--- config.mk ---
export PLATFORM = asap7
export DESIGN_NAME = updown_mod_counter
export DESIGN_NICKNAME = d
export VERILOG_FILES = /design/src/rtl/updown_mod_counter.sv
export SDC_FILE = /design/constraint.sdc
export NUM_CORES = 1
export LEC_CHECK = 0
export ABC_AREA = 0
export BUFFER_PORTS_ARGS = -buffer_cell BUFx2_ASAP7_75t_R
export CAP_MARGIN = 40
export CORE_UTILIZATION = 35
export CORNER = TC
export DETAILED_ROUTE_END_ITERATION = 8
export HOLD_SLACK_MARGIN = 15.0
export PLACE_DENSITY = 0.67
export RECOVER_POWER = 100
export SLEW_MARGIN = 20
export SYNTH_ARGS = -nofsm -noshare
export SYNTH_HDL_FRONTEND = slang
export SYNTH_SLANG_ARGS = --single-unit
--- constraint.sdc ---
# times in ps, capacitances in fF
create_clock -name clk -period 310 [get_ports clk]
set_input_delay 0 -clock clk [delete_from_list [all_inputs] [get_ports clk]]
set_output_delay 0 -clock clk [all_outputs]
set_load 2 [all_outputs]
--- src/rtl/updown_mod_counter.sv ---
// updown_mod_counter: prescaled up/down counter over the range 0..limit.
//
// Parameters
//   WIDTH    counter width in bits (2..32)
//   PRESCALE enabled cycles per count step (1..256)
//   SATURATE 0 = wrap at the boundary, 1 = hold at the boundary
//
// Ports
//   clk      rising-edge clock
//   rst      asynchronous active-high reset
//   en       count enable; the prescaler only advances while en=1
//   up       direction: 1 = increment, 0 = decrement
//   clear    synchronous clear (highest priority)
//   load     synchronous load of min(load_val, limit)
//   load_val value captured on load
//   limit    inclusive upper bound of the count range
//   count    registered counter value
//   tc       registered one-cycle terminal-count pulse
module updown_mod_counter #(
  parameter int WIDTH    = 8,
  parameter int PRESCALE = 1,
  parameter int SATURATE = 0
) (
  input  logic             clk,
  input  logic             rst,
  input  logic             en,
  input  logic             up,
  input  logic             clear,
  input  logic             load,
  input  logic [WIDTH-1:0] load_val,
  input  logic [WIDTH-1:0] limit,
  output logic [WIDTH-1:0] count,
  output logic             tc
);

  // A one-bit prescaler is kept even for PRESCALE=1; it then stays at 0 and
  // every enabled edge is a tick.
  localparam int PW = (PRESCALE > 1) ? $clog2(PRESCALE) : 1;
  localparam logic [PW-1:0] PSC_LAST = PW'(PRESCALE - 1);

  logic [PW-1:0]    psc, psc_nxt;
  logic [WIDTH-1:0] count_nxt;
  logic             tc_nxt;
  logic             tick;

  assign tick = en && (psc == PSC_LAST);

  always_comb begin
    count_nxt = count;
    psc_nxt   = psc;
    tc_nxt    = 1'b0;
    if (clear) begin
      count_nxt = '0;
      psc_nxt   = '0;
    end else if (load) begin
      count_nxt = (load_val > limit) ? limit : load_val;
      psc_nxt   = '0;
    end else if (en) begin
      psc_nxt = tick ? '0 : psc + PW'(1);
      if (tick) begin
        if (up) begin
          if (count < limit) begin
            count_nxt = count + WIDTH'(1);
          end else begin
            // Boundary reached (or count above a lowered limit).
            count_nxt = (SATURATE != 0) ? limit : '0;
            tc_nxt    = 1'b1;
          end
        end else begin
          if (count > limit) begin
            // Limit was lowered under us: snap into range, no pulse.
            count_nxt = limit;
          end else if (count == '0) begin
            count_nxt = (SATURATE != 0) ? '0 : limit;
            tc_nxt    = 1'b1;
          end else begin
            count_nxt = count - WIDTH'(1);
          end
        end
      end
    end
  end

  always_ff @(posedge clk or posedge rst) begin
    if (rst) begin
      count <= '0;
      psc   <= '0;
      tc    <= 1'b0;
    end else begin
      count <= count_nxt;
      psc   <= psc_nxt;
      tc    <= tc_nxt;
    end
  end

endmodule
==> run summary, run 1 <==
Outcome
• complete, but fails checks — outcome
• negative setup slack — failing checks

Synthesis
• 44 — unique cell type count in the Yosys netlist
• compound AO/OA/AOI/OAI gates — main combinational cell family by area after synthesis
• 10 — number of storage elements in the synthesis netlist
• 2.35% — adder-cell share of the synthesized area
• 25.1% — simple logic cell fraction of the synthesized area
• 16.5% — share of the synthesized area in the top cell type
• DFFASRHQNx1_ASAP7_75t_R 17%, XNOR2x2_ASAP7_75t_R 13%, AND2x2_ASAP7_75t_R 6.1% — biggest area contributors in the synthesized netlist
• INVx1_ASAP7_75t_R — most frequently used cell type in the post-synthesis netlist
• DFFASRHQNx1_ASAP7_75t_R — leading register cell type out of synthesis
• 187 — number of instances in the synthesized netlist
• 100% — asr flop ratio synth
• 0.123 um^2 — synthesized area per cell
• 23 x INVx1_ASAP7_75t_R, 18 x XNOR2x2_ASAP7_75t_R, 16 x AND2x2_ASAP7_75t_R — top cells by instance count after synthesis
• 1 — synthesis warning total
• 16.5% — share of the yosys chip area belonging to registers
• DFFASRHQNx1_ASAP7_75t_R — cell accounting for the most synthesized area
• 22.9 um^2 — Cell Area, Synth
• 14.1% — post-synthesis share of cell area spent on xor and xnor gates
• 30.3% — complex-gate fraction of the synthesized area

CTS
• 3 — clock buffers created by TritonCTS
• BUFx2_ASAP7_75t_R — clk root buf
• 22 ps — clock transition at the register clock pins on the worst setup and hold paths after CTS
• 1 — H-tree Lvls
• done — clock tree from TritonCTS
• 41 ps — insertion delay of the later-clocked pin in the worst-skew pair
• 10 — CTS sink cnt
• 2 — maximum buffer depth of the clock tree

STA
• -98.2 ps — Total Neg Setup Slack
• 105% — part of the cycle the worst path needs
• 8 — setup violators final
• 2.53 ps — Layout Skew
• yes — unrepaired setup endpoints after global routing
• 3.07 GHz — fmax
• 101 ps — Slew @ Worst Pin
• 20.0 ps — minimum hold slack
• 0 — Hold Fails Final Rpt
• 0 — number of slew-limit violations in the final report
• -15.6 ps — crit path setup slack, layout
• 326 ps — time the final worst path needs with I/O delays and setup
• 68.5% — worst max-slew margin expressed relative to the limit

Placement
• 0.554 — GP Congestion
• 428 um — hpwl dp
• 291 — Post-Place Cells
• 30 — number of buffers added on ports
• -20.1 ps — Worst Setup Slack post-DPL
• 27.6 um^2 — Placed Instance Area

Detailed routing
• 0 — number of nets still failing antenna checks after routing
• 59 — starting DRC count in detailed routing
• 6.57 — via density per instance
• 0 — count of unresolved DRC violations after routing
• 1.73 um — routed len/inst
• 534 um — final routed wirelength across all metal layers
• 3 — first-pass iteration count of the detailed router
• 2025 — vias after detailed routing

Setup path
• flop — endpoint type of the worst setup path
• -16 ps — r2r setup slk
• 8 — R2R depth
• count[2] — R2R Path End
• 1 — CP bufs+invs
• 4 — peak fanout along the critical path
• 346 ps — data required time of the critical path
• reg -> reg — WS Path Type
• XNOR2x2, OR5x1, AO21x1, AO21x2, NAND2x1, BUFx6f, AOI22x1, AO32x1 — cell-by-cell trace of the critical path
• flop — kind of launch point of the worst setup path
• count[7] — worst reg2reg path startpoint
• compound AO/OA/AOI/OAI gates — crit-path leading delay family
• 66 ps — peak per-stage delay on the critical path
• 361 ps — CP arrival
• DFFASRHQNx1_ASAP7_75t_R — Worst path slowest cell

Global routing
• 1849 — via count of the first global-routing pass
• 6.58% — GR Util All Layers
• 14 — largest net degree at the start of global routing
• 0 — GRT Residual Overflow
• 847 um — first-pass GRT wire length

Power
• 1.50 mV — peak supply drop
• 0.207 mW — total power draw
• 7200 nW/um^2 — power density normalized to cell area
• 21.2 nW — standby leakage power

Hold path
• in -> reg — worst min path class
• count[2] — hold endpoint
• limit[2] — launch point of the worst hold path
• 4 — hold path depth

Final layout
• 308 — Post-Layout Cell Count
• 28.8 um^2 — design area
• 0 — number of antenna repair diodes
• 25.5% — P&R area growth vs syn
• 45.7% — Finished Core Util
• 50.0% — fraction of layout instances using a drive strength above 1
• 274 — Final Net Count

Die
• 63.0 um^2 — area inside the core boundary
• 102 um^2 — Die Outline Area
• 31 — I/O pins
• 10.1 um — x dimension of the die
• 10.1 um — die height
• 29 — cell row count
• 36.4% — effective utilization at floorplan

Flow run
• 0 — Max-cap violations

==> where the power goes <==
group	total, mW	switching [mW]	internal, mW
sequential	0.0376	0.00526	0.0323
clock	0.0242	0.0142	0.0100
combinational	0.145	0.0671	0.0783
total	0.207	0.0866	0.121
==> logic make-up after synthesis <==
group / after synthesis
adders and majority gates: 4
and+or+nand+nor: 62
other: 1
AOI/OAI and AO/OA: 54
buffers and inverters: 36
xor gates and xnor gates: 20
DFF: 10
==> worst max path at each step <==
stage,startpoint,to,slack [ps],depth (start not counted)
finish,count[7],count[2],-16,8
global route,count[7],count[2],-23,8
CTS,count[7],count[2],-14,8
detailed placement,count[1],count[7],-20,8
global placement,count[1],count[7],-16,8
floorplan,count[6],count[4],-24,9
==> cell type report <==
type                    count  area (um^2)
fillers                   362         34.2
well taps                  58         1.69
flip-flops and latches     10         3.79
multi-input cells         140         16.5
clock buffers               3        0.219
inverters                  23         1.01
repair buffers             64         5.10
tie cells                  10        0.437
==> sequential cells by signal, summed over array words and instances, names as in the netlist <==
name and count:
count 8, psc 1, tc 1
==> layout by cell type, fill, tap and decap left out, types with 6 or more instances in the layout <==
master                   Yosys  routed
TIEHIx1_ASAP7_75t_R          1      10
XNOR2x2_ASAP7_75t_R         18      18
INVx1_ASAP7_75t_R           23      23
AOI211x1_ASAP7_75t_R         7       7
AND2x2_ASAP7_75t_R          16      16
OR3x1_ASAP7_75t_R           13      13
AO32x1_ASAP7_75t_R           6       6
BUFx3_ASAP7_75t_R            2      10
BUFx2_ASAP7_75t_R            2      53
NOR2x1_ASAP7_75t_R           7       7
AO21x1_ASAP7_75t_R          13      13
AOI21x1_ASAP7_75t_R          6       6
NAND2x1_ASAP7_75t_R          6       6
AND3x1_ASAP7_75t_R           6       6
DFFASRHQNx1_ASAP7_75t_R     10      10
==> routing by layer <==
layer | global-route usage (%) | vias to the layer above | routed length, um
M6 | 0 | 0 | 0
M4 | 1.46 | 13 | 56
M5 | 1.94 | 0 | 12
M1 | - | 784 | -
M3 | 12.4 | 120 | 246
M7 | 0 | - | 0
M2 | 16.2 | 1108 | 219
==> worst register-to-register path: cells and delay by family (launching register included) <==
kind / cells / stage delay, ps
compound gates: 4 / 104
simple gates: 2 / 84
flops: 1 / 66
xor+xnor: 1 / 41
buf+inv: 1 / 25
==> what timing repair did <==
| item | in CTS | in global routing |
|---|---|---|
| setup buffers | 0 | 0 |
| hold buffers | 13 | 0 |
| pin swaps | 9 | 1 |
| resized for setup | 4 | 0 |
| hold endpoints to repair | 15 | 0 |
| setup endpoints to repair | 8 | 8 |
| cloned | 1 | 0 |
Note: power is estimated with default switching activity, not from simulation.
==> run 2: changes to the inputs <==
--- a/config.mk
+++ b/config.mk
@@ -8,6 +8,7 @@
 export ABC_AREA = 0
 export BUFFER_PORTS_ARGS = -buffer_cell BUFx2_ASAP7_75t_R
 export CAP_MARGIN = 40
+export CORE_ASPECT_RATIO = 1.5
 export CORE_UTILIZATION = 35
 export CORNER = TC
 export DETAILED_ROUTE_END_ITERATION = 8
==> run summary, run 2 (synthesized netlist as in run 1, its figures left out) <==
Detailed routing
• 3 — first-pass iteration count of the detailed router
• 0 — count of unresolved DRC violations after routing
• 544 um — final routed wirelength across all metal layers
• 6.01 — via density per instance
• 42 — starting DRC count in detailed routing
• 1.68 um — routed len/inst
• 176 um — wire length the detailed router placed on M2
• 300 um — Detail Route M3 WL
• 45 um — length of routed M4 wiring
• 0 — number of nets still failing antenna checks after routing
• 1940 — vias after detailed routing

Final layout
• 8 — flip-flop count of the largest register, all copies and words added
• 323 — Post-Layout Cell Count
• 50.2% — fraction of layout instances using a drive strength above 1
• BUFx2_ASAP7_75t_R — leading cell type in the layout, fill and taps excluded
• count — Largest Register
• 0 — number of antenna repair diodes
• 29.3 um^2 — design area
• 28.0% — P&R area growth vs syn
• 52 x BUFx2_ASAP7_75t_R, 23 x INVx1_ASAP7_75t_R, 18 x XNOR2x2_ASAP7_75t_R, 16 x AND2x2_ASAP7_75t_R — commonest cells after routing, fill and taps aside
• count: 8 flops, psc: 1 flops, tc: 1 flops — biggest registers after layout
• 274 — Final Net Count
• 46.2% — Finished Core Util

Setup path
• DFFASRHQNx1_ASAP7_75t_R — Worst path slowest cell
• 8 — R2R depth
• 352 ps — CP arrival
• count[2] — worst setup path end
• count[2] — R2R Path End
• AO21x1_ASAP7_75t_R — crit-path most repeated cell
• reg -> reg — WS Path Type
• 67 ps — peak per-stage delay on the critical path
• -19 ps — r2r setup slk
• 1 — CP bufs+invs
• 333 ps — data required time of the critical path
• count[7] — first element of the critical path
• flop — endpoint type of the worst setup path
• flop — kind of launch point of the worst setup path
• count[7] — worst reg2reg path startpoint
• 8 — Critical Path Stages
• compound AO/OA/AOI/OAI gates — crit-path leading delay family
• XNOR2x2, OR5x1, AO21x1, AO21x2, BUFx6f, AO21x1, AOI22x1, AO32x1 — cell-by-cell trace of the critical path
• 5 — peak fanout along the critical path

CTS
• 1 — H-tree Lvls
• 10 — CTS sink cnt
• 24 ps — clock transition at the register clock pins on the worst setup and hold paths after CTS
• done — clock tree from TritonCTS
• 3 — clock buffers created by TritonCTS
• BUFx2_ASAP7_75t_R — clk root buf
• 2 — maximum buffer depth of the clock tree
• 41 ps — insertion delay of the later-clocked pin in the worst-skew pair

Power
• 66.8% — relative contribution of combinational cells to total power
• 16.9% — portion of total power attributed to sequential cells
• 1.45 mV — peak supply drop
• 16.3% — clock network fraction of design power
• 7450 nW/um^2 — power density normalized to cell area
• 0.131 mW — internal power
• 0.0873 mW — Net Switching
• 0.218 mW — total power draw
• 21.4 nW — standby leakage power
• 40.0% — Net Sw Frac

Placement
• 28.0 um^2 — Placed Instance Area
• 30 — number of buffers added on ports
• 0.501 — GP Congestion
• 446 um — hpwl dp
• 305 — Post-Place Cells
• -20.2 ps — Worst Setup Slack post-DPL

Die
• 36 — cell row count
• 103 um^2 — Die Outline Area
• 11.9 um — die height
• 63.5 um^2 — area inside the core boundary
• 8.61 um — x dimension of the die
• 31 — I/O pins
• 36.1% — effective utilization at floorplan

STA
• 0 — Hold Fails Final Rpt
• 0 — number of slew-limit violations in the final report
• 8 — setup violators final
• 106% — part of the cycle the worst path needs
• 87.9 ps — Slew @ Worst Pin
• 3.14 ps — Layout Skew
• 3.04 GHz — fmax
• -118 ps — Total Neg Setup Slack
• yes — unrepaired setup endpoints after global routing
• 329 ps — time the final worst path needs with I/O delays and setup
• 72.5% — worst max-slew margin expressed relative to the limit
• -19.1 ps — crit path setup slack, layout
• 13.1 ps — minimum hold slack

Flow run
• 0 — Max-cap violations

Outcome
• negative setup slack — failing checks
• complete, but fails checks — outcome

Global routing
• 1918 — via count of the first global-routing pass
• 6.70% — GR Util All Layers
• 0 — GRT Residual Overflow
• 872 um — first-pass GRT wire length
• 14 — largest net degree at the start of global routing

Hold path
• in -> async — worst min path class

[run 2: changes by cell type in the layout (fill, tap and decap cells not counted), sizes merged]
cell / change
BUF: +1
[run 2: worst min-delay path by stage]
stage,from,endpoint,slack (ps),cells after the start
after floorplan,rst,count[0],-0.4,1
after global placement,rst,count[2],26,2
after detailed placement,rst,count[2],27,2
after CTS,limit[4],count[4],15,3
after global routing,limit[4],count[4],16,3
final,rst,tc,13,5
[run 2: power by group through the flow]
stage	logic, mW	registers (mW)	clock network, mW
after floorplan	0.113	0.0360	0
after global routing	0.152	0.0372	0.0373
after CTS	0.148	0.0371	0.0361
after detailed placement	0.143	0.0380	0
final	0.146	0.0369	0.0357
after global placement	0.143	0.0380	0
[run 2: cell type report]
cell class / instances / area, um^2
repair buffers: 64 / 5.09
multi-input cells: 140 / 16.5
fillers: 377 / 34.2
well taps: 72 / 2.10
flip-flops and latches: 10 / 3.79
tie cells: 10 / 0.437
clock buffers: 4 / 0.394
inverters: 23 / 1.01
[run 2: what timing repair did]
action | CTS | global route
endpoints found under the setup margin | 8 | 8
setup buffers | 1 | 0
cloned | 1 | 0
hold buffers | 12 | 0
endpoints found under the hold margin | 15 | 0
resized for setup | 2 | 1
pin swaps | 5 | 2
[run 2: worst min-delay path, delay by kind of cell]
| family | cells | cell delay, ps |
|---|---|---|
| buffers and inverters | 5 | 88 |
[run 2: per-layer routing]
layer / share of wire, % / vias to the layer above / GRT usage [%]
M1: - / 787 / -
M2: 32 / 1028 / 12.4
M3: 55 / 105 / 16.2
M4: 8.3 / 20 / 1.46
M5: 4.0 / 0 / 2.00
M6: 0 / 0 / 0
M7: 0 / - / 0
==> run 3: changes to the inputs <==
--- a/config.mk
+++ b/config.mk
@@ -13,7 +13,7 @@
 export CORNER = TC
 export DETAILED_ROUTE_END_ITERATION = 8
 export HOLD_SLACK_MARGIN = 15.0
-export PLACE_DENSITY = 0.67
+export PLACE_DENSITY = 0.65
 export RECOVER_POWER = 100
 export SLEW_MARGIN = 20
 export SYNTH_ARGS = -nofsm -noshare
==> constraint.sdc (replaced) <==
# times in ps, capacitances in fF
create_clock -name clk -period 360 [get_ports clk]
set_input_delay 0 -clock clk [delete_from_list [all_inputs] [get_ports clk]]
set_output_delay 0 -clock clk [all_outputs]
set_load 2 [all_outputs]
==> run summary, run 3 (synthesized netlist as in run 1, its figures left out) <==
Outcome
• completed — outcome

CTS
• 10 — CTS sink cnt
• 2 — maximum buffer depth of the clock tree
• 0 — post-CTS setup buffer count
• 21 ps — clock transition at the register clock pins on the worst setup and hold paths after CTS
• 40 ps — insertion delay of the later-clocked pin in the worst-skew pair
• 3 — clock buffers created by TritonCTS
• BUFx2_ASAP7_75t_R — clk root buf
• 1 — H-tree Lvls
• done — clock tree from TritonCTS
• 0 — count of instances resized after the clock tree is built

Power
• 0.165 mW — total power draw
• 1.18 mV — peak supply drop
• 0.0938 mW — internal power
• 18.6 nW — standby leakage power
• 5990 nW/um^2 — power density normalized to cell area
• 12.3% — clock network fraction of design power
• 68.6% — relative contribution of combinational cells to total power
• 43.2% — Net Sw Frac
• 0.0715 mW — Net Switching
• 19.1% — portion of total power attributed to sequential cells

Die
• 31 — I/O pins
• 8.61 um — x dimension of the die
• 11.9 um — die height
• 36.1% — effective utilization at floorplan
• 63.5 um^2 — area inside the core boundary
• 103 um^2 — Die Outline Area
• 36 — cell row count

Setup path
• 74 ps — peak per-stage delay on the critical path
• count[3] — worst reg2reg path startpoint
• 8 — R2R depth
• flop — kind of launch point of the worst setup path
• BUFx2, OR4x2, OR2x4, OR3x1, XNOR2x2, AO21x1, AND3x1, AO221x1 — cell-by-cell trace of the critical path
• 4 — peak fanout along the critical path
• count[7] — R2R Path End
• count[7] — worst setup path end
• 18 ps — r2r setup slk
• flop — endpoint type of the worst setup path
• DFFASRHQNx1_ASAP7_75t_R — Worst path slowest cell
• count[3] — first element of the critical path
• reg -> reg — WS Path Type
• 366 ps — CP arrival
• 383 ps — data required time of the critical path

Flow run
• 0 — Max-cap violations

Detailed routing
• 71 — starting DRC count in detailed routing
• 1.73 um — routed len/inst
• 6.09 — via density per instance
• 1869 — vias after detailed routing
• 530 um — final routed wirelength across all metal layers
• 0 — count of unresolved DRC violations after routing
• 0 — number of nets still failing antenna checks after routing
• 3 — first-pass iteration count of the detailed router

Final layout
• 20.4% — P&R area growth vs syn
• 259 — Final Net Count
• count — Largest Register
• 0 — number of antenna repair diodes
• 52 x BUFx2_ASAP7_75t_R, 23 x INVx1_ASAP7_75t_R, 18 x XNOR2x2_ASAP7_75t_R, 16 x AND2x2_ASAP7_75t_R — commonest cells after routing, fill and taps aside
• BUFx2_ASAP7_75t_R — leading cell type in the layout, fill and taps excluded
• 46.8% — fraction of layout instances using a drive strength above 1
• 8 — flip-flop count of the largest register, all copies and words added
• count: 8 flops, psc: 1 flops, tc: 1 flops — biggest registers after layout

Global routing
• 0 — GRT Residual Overflow
• 6.45% — GR Util All Layers
• 1809 — via count of the first global-routing pass
• 832 um — first-pass GRT wire length
• 14 — largest net degree at the start of global routing

STA
• 107 ps — Slew @ Worst Pin
• 0 — setup violators final
• 0 — Hold Fails Final Rpt
• 66.4% — worst max-slew margin expressed relative to the limit
• 0 — number of slew-limit violations in the final report
• 342 ps — time the final worst path needs with I/O delays and setup
• 95.1% — part of the cycle the worst path needs
• 0 ps — Total Neg Setup Slack
• 2.88 ps — Layout Skew
• 2.92 GHz — fmax
• no — unrepaired setup endpoints after global routing

Placement
• 438 um — hpwl dp
• 30 — number of buffers added on ports
• 0.539 — GP Congestion

Hold path
• in -> async — worst min path class

-- run 3: cell types whose count changed in the layout (fill, tap and decap cells not counted), sizes merged --
cell	previous run	this run
BUF	68	52
-- run 3: area by class of cell --
cell class              count  area (um^2)
clock buffers               3        0.219
fillers                   358         35.9
tie cells                  10        0.437
well taps                  72         2.10
multi-input cells         140         16.5
inverters                  23         1.01
flip-flops and latches     10         3.79
repair buffers             49         3.57
-- run 3: power by group through the flow --
stage	clock (mW)	combinational [mW]	sequential, mW
finish	0.0203	0.113	0.0316
global route	0.0217	0.118	0.0319
CTS	0.0204	0.116	0.0318
detailed placement	0	0.115	0.0324
global placement	0	0.114	0.0322
floorplan	0	0.0977	0.0310
-- run 3: critical path, delay by kind of cell, from the launching register on --
| kind | cells | cell delay, ps |
|---|---|---|
| AOI/OAI and AO/OA | 2 | 39 |
| DFF | 1 | 74 |
| xor gates and xnor gates | 1 | 30 |
| and+or+nand+nor | 4 | 146 |
| buffers and inverters | 1 | 35 |
-- run 3: how the worst min path moves through the flow --
stage | cells past startpoint | start | endpoint | slack, ps
6_report | 5 | rst | psc | 14
3_5_place_dp | 2 | rst | count[2] | 25
4_1_cts | 5 | rst | psc | 16
2_1_floorplan | 1 | rst | count[0] | -0.4
5_1_grt | 4 | clear | count[4] | 16
3_3_place_gp | 2 | rst | count[1] | 25
-- run 3: per-stage QoR --
| stage | utilization (%) | cell area [um^2] | hold WS (ps) | worst slack, ps | std cells |
|---|---|---|---|---|---|
| CTS | 43.8 | 27.8 | 16.0 | 20.7 | 307 |
| finish | 43.4 | 27.6 | 14.2 | 17.6 | 307 |
| global placement | 42.4 | 26.9 | 24.8 | 24.8 | 295 |
| detailed placement | 42.4 | 26.9 | 25.0 | 20.6 | 295 |
| floorplan | - | 23.3 | -0.407 | 22.0 | 196 |
| global route | 43.4 | 27.6 | 16.4 | 8.13 | 307 |
-- run 3: layer usage --
metal / up-vias / global-route usage [%] / wire, um
M3: 95 / 15.8 / 293
M2: 997 / 11.8 / 179
M4: 21 / 0.829 / 32
M5: 0 / 2.42 / 24
M7: - / 0 / 0
M6: 0 / 0 / 0
M1: 756 / - / -
-- run 3: timing repair --
item,4_1_cts,5_1_grt
hold endpoints to repair,13,0
setup endpoints to repair,0,0
hold buffers,9,0
